===== src/rtl/axi_reg_arbiter.sv =====
// Round-robin two-client front end for the AXI-lite-style register slave.
// Serialises one full read or write at a time and times out missing responses.
module axi_reg_arbiter #(
   parameter int unsigned DATA_WIDTH = 32,
   parameter int unsigned ADDR_WIDTH = 2,
   parameter int unsigned TIMEOUT    = 16
) (
   input  logic                  clk,
   input  logic                  rst,
   input  logic                  req0,
   input  logic                  req1,
   input  logic                  we0,
   input  logic                  we1,
   input  logic [ADDR_WIDTH-1:0] addr0,
   input  logic [ADDR_WIDTH-1:0] addr1,
   input  logic [DATA_WIDTH-1:0] wdata0,
   input  logic [DATA_WIDTH-1:0] wdata1,
   output logic                  ack0,
   output logic                  ack1,
   output logic                  err,
   output logic [DATA_WIDTH-1:0] rdata,
   output logic                  busy,
   output logic                  grant,
   output logic                  awvalid,
   output logic [ADDR_WIDTH-1:0] awaddr,
   input  logic                  awready,
   output logic                  wvalid,
   output logic [DATA_WIDTH-1:0] wdata,
   input  logic                  wready,
   input  logic                  wresp,
   output logic                  arvalid,
   output logic [ADDR_WIDTH-1:0] araddr,
   input  logic                  arready,
   input  logic [DATA_WIDTH-1:0] rData,
   input  logic                  rvalid
);

   localparam int unsigned CntW = $clog2(TIMEOUT + 1);

   typedef enum logic [2:0] {StIdle, StWrite, StWresp, StRead, StRdata, StDone} state_e;

   state_e                state_q, state_d;
   logic [CntW-1:0]       cnt_q, cnt_d;
   logic                  last_q, last_d;
   logic                  ack0_d, ack1_d, err_d, busy_d, grant_d;
   logic                  awvalid_d, wvalid_d, arvalid_d;
   logic [ADDR_WIDTH-1:0] awaddr_d, araddr_d, sel_addr;
   logic [DATA_WIDTH-1:0] wdata_d, rdata_d;
   logic                  sel, sel_we;
   logic                  timed_out;

   assign timed_out = (cnt_q == CntW'(TIMEOUT - 1));

   always_comb begin
      state_d   = state_q;
      cnt_d     = cnt_q;
      last_d    = last_q;
      ack0_d    = 1'b0;
      ack1_d    = 1'b0;
      err_d     = 1'b0;
      rdata_d   = rdata;
      grant_d   = grant;
      awvalid_d = awvalid;
      awaddr_d  = awaddr;
      wvalid_d  = wvalid;
      wdata_d   = wdata;
      arvalid_d = arvalid;
      araddr_d  = araddr;
      // With both requesting, serve whichever was not served last.
      sel       = (req0 && req1) ? ~last_q : req1;
      sel_we    = sel ? we1 : we0;
      sel_addr  = sel ? addr1 : addr0;

      unique case (state_q)
         StIdle: begin
            if (req0 || req1) begin
               grant_d = sel;
               if (sel_we) begin
                  awvalid_d = 1'b1;
                  wvalid_d  = 1'b1;
                  awaddr_d  = sel_addr;
                  wdata_d   = sel ? wdata1 : wdata0;
                  state_d   = StWrite;
               end else begin
                  arvalid_d = 1'b1;
                  araddr_d  = sel_addr;
                  state_d   = StRead;
               end
            end
         end
         StWrite: begin
            awvalid_d = awvalid & ~awready;
            wvalid_d  = wvalid & ~wready;
            if (!awvalid_d && !wvalid_d) begin
               cnt_d   = '0;
               state_d = StWresp;
            end
         end
         StWresp: begin
            cnt_d = cnt_q + 1'b1;
            if (wresp || timed_out) begin
               err_d   = ~wresp;
               ack0_d  = ~grant;
               ack1_d  = grant;
               state_d = StDone;
            end
         end
         StRead: begin
            arvalid_d = ~arready;
            if (arready) begin
               cnt_d   = '0;
               state_d = StRdata;
            end
         end
         StRdata: begin
            cnt_d = cnt_q + 1'b1;
            if (rvalid || timed_out) begin
               rdata_d = rvalid ? rData : '0;
               err_d   = ~rvalid;
               ack0_d  = ~grant;
               ack1_d  = grant;
               state_d = StDone;
            end
         end
         StDone: begin
            last_d  = grant;
            state_d = StIdle;
         end
         default: state_d = StIdle;
      endcase

      busy_d = (state_d != StIdle);
   end

   always_ff @(posedge clk) begin
      if (rst) begin
         state_q <= StIdle;
         cnt_q   <= '0;
         last_q  <= 1'b1;
         ack0    <= 1'b0;
         ack1    <= 1'b0;
         err     <= 1'b0;
         rdata   <= '0;
         busy    <= 1'b0;
         grant   <= 1'b0;
         awvalid <= 1'b0;
         awaddr  <= '0;
         wvalid  <= 1'b0;
         wdata   <= '0;
         arvalid <= 1'b0;
         araddr  <= '0;
      end else begin
         state_q <= state_d;
         cnt_q   <= cnt_d;
         last_q  <= last_d;
         ack0    <= ack0_d;
         ack1    <= ack1_d;
         err     <= err_d;
         rdata   <= rdata_d;
         busy    <= busy_d;
         grant   <= grant_d;
         awvalid <= awvalid_d;
         awaddr  <= awaddr_d;
         wvalid  <= wvalid_d;
         wdata   <= wdata_d;
         arvalid <= arvalid_d;
         araddr  <= araddr_d;
      end
   end

endmodule


===== config.mk =====
export PLATFORM = ihp-sg13g2
export DESIGN_NAME = axi_reg_arbiter
export DESIGN_NICKNAME = d
export VERILOG_FILES = /design/src/rtl/axi_reg_arbiter.sv
export SDC_FILE = /design/constraint.sdc
export NUM_CORES = 1
export LEC_CHECK = 0
export ABC_AREA = 0
export BUFFER_PORTS_ARGS = -buffer_cell sg13g2_buf_4
export CAP_MARGIN = 20
export CORE_ASPECT_RATIO = 0.9
export CORE_MARGIN = 24
export CORE_UTILIZATION = 50
export DETAILED_ROUTE_END_ITERATION = 8
export PLACE_DENSITY = 0.87
export SKIP_CTS_REPAIR_TIMING = 1
export SLEW_MARGIN = 20
export SYNTH_ARGS = -nofsm -noshare
export SYNTH_HDL_FRONTEND = slang
export SYNTH_SLANG_ARGS = --single-unit
export TNS_END_PERCENT = 10

===== constraint.sdc =====
create_clock -name clk -period 1.2 [get_ports clk]
set_input_delay 0.12 -clock clk [delete_from_list [all_inputs] [get_ports clk]]
set_output_delay 0.12 -clock clk [all_outputs]
set_load 0.03 [all_outputs]

==> results.toml, run 1 <==
[floorplanning]
dieArea_sq_um = 29200
core_sq_um = 14600
ios = 187
die_y_um = 165
fp.dieW_um = 177
initial_core_util_pct = 51.5
rows = 30
taps = 0

[final_layout]
nNetsFinal = 884
final_cell_area_sq_um = 12000
drive_gt1_share_pct = 30.3
antenna_cells = 0
fill_cells = 516
syn_to_final_growth_pct = 58.8

[detailed_routing]
dr_wl_metal3_um = 7500
drc = 0
vias = 4295
route.metal4.wl_um = 1290
wl_per_cell_um = 28.4
viasPerCell = 5.49
wl_metal2_um = 13400
drt_iter0_drc = 398
detail_route.wirelength_um = 22200
dr.pass1.iters = 4
antenna_left = 0

[yosys]
syn-instance-count = 424
syn_area_sq_um = 7540
synth_seq_cells = 85
synthTopCellsByCount = "nor2_1, dfrbpq_1, nor3_1"
yosys_most_used_dff = "dfrbpq_1"
synth_most_common_cell = "nor2_1"
synth_top_area_share_pct = 55.2
ys_seq_area_share_pct = 55.2
yosysUniqueCellTypes = 27
syn_area_per_cell_sq_um = 17.8
yosys_warnings = 1
yosysTopAreaCell = "dfrbpq_1"
synthTopCellsByArea = "dfrbpq_1, nor2_1, mux2_1"

[timing]
hold_viol_final = 0
worstMarginPinSlew_ps = 229
setup_slack_ps = 12.8
setup_tns_ps = 0
period_share_pct = 98.9
drv_slew = 0
timing.fmax_mhz = 842
rsz0062_at_grt = "true"
fin_crit_ps = 1190
slew_headroom_pct = 90.9
drv_fanout = 1
setup_viol = 0
finClkSkew_ps = 9.94

[worst_hold_path]
hold_start = "rData[9]"
hold_path_depth = 3
hp-class = "input port to register"
hold_end = "rdata[9]$_SDFFE_PP0P_"

[setup_path]
critPathKind = "register to register"
critPathArrivalTime_ps = 1390
rr_worst_depth = 7
start_kind = "register"
startpoint = "state_q[1]$_SDFF_PP0_"
crit_path_max_fanout = 6
reg2reg_slack_ps = 10
cp.required_ps = 1400
worst_setup_path_end_kind = "register"
reg2reg_from = "state_q[1]$_SDFF_PP0_"
r2r-end = "busy$_SDFF_PP0_"

[place]
hpwl_um = 17100
placed_cell_area_sq_um = 11000
dp_slack_ps = 3.69
gp_congestion = 0.563
port_buffers = 186

[global_routing]
antenna_found_initial = 0
overflow = 0
grt_pass1_wl_um = 29800
grt_pass1_vias = 4073
grt_max_degree = 17
grt_usage_pct = 9.24

[status]
status = "finished with violations"
violations = "max-fanout violations"

[power]
comb_power_share_pct = 24.9
fin_total_pwr_uw = 8280
intPower_uw = 6290
netSwitchingFraction_pct = 24.1
power.share.clock_pct = 21.4
switching_power_uw = 1990
powerDensity_nw_per_um2 = 692
peakVddDrop_mv = 7.79
p_leak_uw = 0.288
seq_power_share_pct = 53.7

[clocking]
clockRootBuffer = "buf_4"
cts_buffers = 17
cts_tree = "done"
cts_sinks = 85
clk_pin_slew_ps = 40
clock_latency_ps = 330
cts_buffer_depth = 2
h-tree-depth = 4

[flow_run]
max_cap_violations = 0
## registers in the layout, indices dropped and copies added, names as in the netlist, 2 cells and up
name,flops
rdata,32
wdata,32
cnt_q,5
state_q,3
araddr,2
awaddr,2
## placed cells by master (no fill, tap or decap)
cell type / netlist / final
a21oi_2: 1 / 1
inv_1: 9 / 19
nand3_1: 4 / 4
nand2_1: 7 / 6
nor2b_1: 7 / 7
buf_8: 7 / 21
nand3b_1: 3 / 3
nand2_2: 1 / 2
nor3_1: 40 / 40
dfrbpq_2: 0 / 2
inv_2: 0 / 1
nor3_2: 3 / 3
a221oi_1: 4 / 4
nor2_2: 0 / 1
buf_1: 10 / 40
dfrbpq_1: 85 / 83
and2_1: 2 / 2
nand4_1: 3 / 3
and3_1: 2 / 2
buf_4: 3 / 190
dlygate4sd3_1: 0 / 27
buf_2: 8 / 13
nand2b_1: 8 / 8
nor2_1: 117 / 116
o21ai_1: 10 / 10
nand2b_2: 2 / 2
a22oi_1: 33 / 33
mux2_1: 34 / 34
a21o_2: 0 / 1
tiehi: 1 / 85
a21o_1: 3 / 2
a21oi_1: 17 / 17
## logic make-up (layout without fill, tap and decap cells)
logic type	Yosys count	in the layout	share of synthesized area (%)
and+or+nand+nor	199	199	21.7
DFF	85	85	55.2
AOI/OAI and AO/OA	68	68	9.46
buffers and inverters	37	311	5.34
muxes	34	34	8.18
other	1	85	0.0962
## worst max-delay path, cell delays in order, from the launching register on
cell and delay, ps:
dfrbpq_1 220, buf_1 160, inv_2 90, nand3_1 150, buf_1 110, a221oi_1 150
o21ai_1 100, a21oi_1 80
## routing by layer
layer | up-vias | part of all wire, % | global-route usage [%]
Metal5 | - | 0.081 | 0
Metal4 | 4 | 5.8 | 0.142
Metal3 | 176 | 34 | 11.7
Metal2 | 1964 | 60 | 27.0
Metal1 | 2151 | - | -
## cell type report
class,instances,area (sq um),area share (%)
clock buffer,17,392,3.27
clock inverter,11,59.9,0.500
inverter,9,50.8,0.424
multi-input combinational,301,2980,24.9
sequential,85,4170,34.8
tie,85,617,5.15
timing repair buffer,274,3710,31.0
## worst max-delay path by stage
stage	end	slack, ps	depth (start not counted)
5_1_grt	rdata[0]$_SDFFE_PP0P_	-70	7
6_report	busy$_SDFF_PP0_	10	7
3_3_place_gp	busy$_SDFF_PP0_	80	6
3_5_place_dp	wdata[26]$_SDFFE_PP0P_	4	6
2_1_floorplan	rdata[0]$_SDFFE_PP0P_	160	6
4_1_cts	wdata[26]$_SDFFE_PP0P_	-20	6
## power groups by stage
stage                     Sequential, uW  Clock, uW  Combinational, uW
after CTS                           4440       1800               1880
after global placement              4470          0               1820
final                               4450       1770               2060
after global routing                4470       1910               2220
after detailed placement            4480          0               1870
after floorplan                     4710          0                834
## through the flow
step	cells	hold WS [ps]	util, %
2_1_floorplan	508	242	-
3_3_place_gp	718	285	74.8
3_5_place_dp	718	291	74.8
4_1_cts	746	-62.4	77.9
5_1_grt	782	6.99	81.8
6_report	782	7.62	81.8
(Power assumes the default switching activity.)
==> run 2, diff against run 1 <==
CORE_UTILIZATION = 46   (was 50)
CTS_BUF_LIST = sg13g2_buf_8   (was unset)
PLACE_DENSITY = 0.85   (was 0.87)
clock period = 1 ns   (was 1.2 ns; I/O delays follow)
==> run 2 against run 1 <==
The flow finishes with violations (max-fanout violations, negative setup slack); first-iteration DRC count shrank 14%; global-route usage shrank 0.40 points; routed wire length shrank 2.3%; largest power group unchanged.
==> results.toml, run 2 (synthesis results as in run 1) <==
[place]
hpwl_um = 17300
placed_cells = 743
gp_congestion = 0.568
dp_slack_ps = -90.5
port_buffers = 186

[timing]
setup_viol = 61
finClkSkew_ps = 10.2
drv_fanout = 1
rsz0062_at_grt = "true"
drv_slew = 0
fin_crit_ps = 1100
slew_headroom_pct = 91.8
timing.fmax_mhz = 911
period_share_pct = 110
hold_viol_final = 0
worstMarginPinSlew_ps = 206
setup_slack_ps = -97.8

[clocking]
clockRootBuffer = "buf_8"
h-tree-depth = 4
cts_sinks = 85
cts_buffer_depth = 2
cts_tree = "done"
clock_latency_ps = 230
cts_buffers = 17
clk_pin_slew_ps = 30

[power]
power.share.clock_pct = 21.1
p_leak_uw = 0.341
intPower_uw = 7820
netSwitchingFraction_pct = 24.3
peakVddDrop_mv = 12.4
powerDensity_nw_per_um2 = 841
seq_power_share_pct = 51.6
comb_power_share_pct = 27.3
switching_power_uw = 2500

[detailed_routing]
route.metal4.wl_um = 919
dr.pass1.iters = 5
wl_per_cell_um = 27.7
wl_metal2_um = 12800
antenna_left = 0
drt_iter0_drc = 344
viasPerCell = 5.40
dr_wl_metal3_um = 8000
drc = 0
detail_route.wirelength_um = 21700
vias = 4220

[final_layout]
post-route-util_pct = 77.6
stdcell_count = 782
final_cell_mix = "buf_4, nor2_1, tiehi, dfrbpq_1, buf_1"
antenna_cells = 0
drive_gt1_share_pct = 38.0
nNetsFinal = 884
fill_cells = 625
final_common_cell = "buf_4"
syn_to_final_growth_pct = 62.7
top_regs = "rdata x32, wdata x32, cnt_q x5"

[setup_path]
crit_path_max_incr_delay_ps = 180
cp_top_family = "simple AND/OR/NAND/NOR gates"
crit_path_max_fanout = 4
crit_slowest_cell = "dfrbpq_1"
critPathArrivalTime_ps = 1190
crit_chain = "nand4_1 -> buf_2 -> o21ai_1 -> nand2_1 -> o21ai_1 -> nor2_1"
critPathKind = "register to register"
crit_path_frequent_cell = "o21ai_1"
worst_setup_path_end_kind = "register"
cp.buffers_inverters = 1
cp.required_ps = 1100
start_kind = "register"

[status]
violations = "max-fanout violations, negative setup slack"
status = "finished with violations"

[floorplanning]
taps = 0
core_sq_um = 15800
rows = 31
die_y_um = 169
ios = 187
fp.dieW_um = 183
dieArea_sq_um = 31000
initial_core_util_pct = 47.7

[global_routing]
grt_pass1_wl_um = 30700
grt_max_degree = 17
grt_pass1_vias = 4273
antenna_found_initial = 0
grt_usage_pct = 8.84
overflow = 0

[flow_run]
max_cap_violations = 0

[worst_hold_path]
hp-class = "input port to register"
-- run 2: cell count changes in the layout (fill, tap and decap cells not counted), sizes merged --
cell and change:
buf +27, dlygate4sd3 -27
-- run 2: power by group through the flow --
stage               Sequential [uW]  Combinational [uW]  Clock [uW]
floorplan                      5660                1000           0
global placement               5340                2340           0
detailed placement             5360                2420           0
CTS                            5320                2420        2220
global route                   5350                3020        2360
finish                         5330                2820        2180
-- run 2: routing by layer --
layer / global-route usage (%) / part of all wire [%]
Metal3: 12.0 / 37
Metal2: 24.7 / 59
Metal4: 0.189 / 4.2
Metal5: 0 / 0
-- run 2: final cells by class --
| type | count | area [sq um] | area share, % |
|---|---|---|---|
| flip-flops and latches | 85 | 4170 | 34.0 |
| inverters | 9 | 50.8 | 0.414 |
| repair buffers | 274 | 3810 | 31.0 |
| tie cells | 85 | 617 | 5.03 |
| multi-input cells | 301 | 3170 | 25.8 |
| clock inverters | 11 | 59.9 | 0.488 |
| clock buffers | 17 | 401 | 3.27 |
-- run 2: final timing paths --
kind / startpoint / endpoint / cells past startpoint / slack (ps)
setup / recovery: cnt_q[1]$_SDFFE_PP0P_ / state_q[1]$_SDFF_PP0_ / 6 / -100
hold / removal: rst / rdata[25]$_SDFFE_PP0P_ / 2 / 50
setup reg to reg: cnt_q[1]$_SDFFE_PP0P_ / state_q[1]$_SDFF_PP0_ / 6 / -100
hold reg to reg: grant$_SDFFE_PP0P_ / ack0$_SDFF_PP0_ / 1 / 310
-- run 2: stage by stage --
step                TNS (ps)  power (uW)  cell area, sq um  hold WS, ps
floorplan               -472        6660              8160          222
finish                 -1470       10300             12300         52.2
global placement        -291        7690             11200          289
CTS                    -3240        9960             11700         54.6
detailed placement     -2700        7780             11200          293
global route           -6930       10700             12300         50.3
==> run 3, diff against run 2 <==
CORE_ASPECT_RATIO = 1.2   (was 0.9)
==> run 3 against run 2 <==
The flow still finishes with violations (max-fanout violations, negative setup slack); fmax is 1.3% higher; first-iteration DRC count is 34% lower; worst setup slack better by 14 ps; non-clock buffer count is 3 higher; critical endpoint is now busy$_SDFF_PP0_; clock power hardly changed; core utilization is 0.88 points lower; combinational power is 4% lower; die area is 0.11% higher.
==> results.toml, run 3 (synthesis results as in run 1) <==
[place]
gp_congestion = 0.596
hpwl_um = 17700
placed_cells = 753
port_buffers = 186

[power]
p_leak_uw = 0.347
peakVddDrop_mv = 13.4
powerDensity_nw_per_um2 = 842

[timing]
fin_crit_ps = 1080
whs_ps = 46.9
finClkSkew_ps = 3.81
worstMarginPinSlew_ps = 186
drv_slew = 0
setup_viol = 66
rsz0062_at_grt = "true"
timing.fmax_mhz = 922
drv_fanout = 1
hold_viol_final = 0
period_share_pct = 108
setup_slack_ps = -84.3
slew_headroom_pct = 92.6

[detailed_routing]
antenna_left = 0
vias = 4042
wl_per_cell_um = 27.0
detail_route.wirelength_um = 21300
viasPerCell = 5.12
dr.pass1.iters = 4
drc = 0
drt_iter0_drc = 227

[floorplanning]
ios = 187
initial_core_util_pct = 47.5
core_sq_um = 15900
taps = 0
dieArea_sq_um = 31000
die_y_um = 188
rows = 36
fp.dieW_um = 165

[flow_run]
max_cap_violations = 0

[final_layout]
multi_input_area_sq_um = 3130
stdcell_count = 789
final_cell_mix = "buf_4, nor2_1, tiehi, dfrbpq_1, buf_1"
drive_gt1_share_pct = 36.6
syn_to_final_growth_pct = 61.5
nNetsFinal = 887
regArea_sq_um = 4170
antenna_cells = 0
final_common_cell = "buf_4"
fill_cells = 645
top_regs = "rdata x32, wdata x32, cnt_q x5"

[clocking]
cts_sinks = 85
clk_pin_slew_ps = 30
cts_tree = "done"
h-tree-depth = 4
cts_buffers = 17
clockRootBuffer = "buf_8"
clock_latency_ps = 230
cts_buffer_depth = 2

[status]
status = "finished with violations"
violations = "max-fanout violations, negative setup slack"

[setup_path]
reg2reg_slack_ps = -80
worst_setup_path_end_kind = "register"
critPathArrivalTime_ps = 1180
cp.required_ps = 1100
crit_path_max_fanout = 2
critPathKind = "register to register"
start_kind = "register"

[global_routing]
grt_pass1_vias = 4118
grt_pass1_wl_um = 30400
grt_max_degree = 17
grt_usage_pct = 8.93
overflow = 0
antenna_found_initial = 0

[worst_hold_path]
hp-class = "input port to register"
run 3: cell types whose count changed in the layout (fill, tap and decap cells not counted), sizes merged:
cell  delta
inv      +4
buf      +3
run 3: critical path, stage by stage (launching register included):
cell and delay, ps:
dfrbpq_1 180, nand4_1 160, o21ai_1 170, buf_1 110, buf_1 70, a221oi_1 90
and2_1 100, a21oi_1 70
run 3: routing by layer:
metal   share of wire, %  global-route usage, %  wire (um)  vias to the layer above
Metal1                 -                      -          -                     2174
Metal2                55                   23.2      11700                     1772
Metal3                42                   13.4       9030                       96
Metal4               2.5                 0.0851        522                        0
Metal5                 0                      0          0                        -
run 3: worst paths after layout:
path | from | end | cells after the start
hold / removal | rst | cnt_q[4]$_SDFFE_PP0P_ | 2
hold reg to reg | rdata[15]$_SDFFE_PP0P_ | rdata[15]$_SDFFE_PP0P_ | 2
setup / recovery | cnt_q[2]$_SDFFE_PP0P_ | busy$_SDFF_PP0_ | 7
setup reg to reg | cnt_q[2]$_SDFFE_PP0P_ | busy$_SDFF_PP0_ | 7
run 3: report_power, final:
group / internal, uW / switching, uW
registers: 5160 / 175
clock network: 1280 / 916
logic: 1340 / 1370
total: 7790 / 2470
run 3: cell type report:
| type | instances | share of cell area, % |
|---|---|---|
| flip-flops and latches | 85 | 34.2 |
| repair buffers | 277 | 30.6 |
| multi-input cells | 301 | 25.7 |
| tie cells | 85 | 5.06 |
| clock buffers | 17 | 3.29 |
| clock inverters | 15 | 0.670 |
| inverters | 9 | 0.402 |
run 3: through the flow:
stage                     utilization [%]  total power, uW  worst slack, ps  cell area [sq um]  setup TNS (ps)
final                                76.8            10300            -84.3              12200           -2190
after CTS                            74.8            10100            -97.6              11900           -4030
after floorplan                         -             6660            -17.9               8160            -472
after global routing                 76.8            10700             -140              12200           -6850
after detailed placement             71.7             7870            -86.5              11400           -3320
after global placement               71.7             7770            -30.4              11400            -745
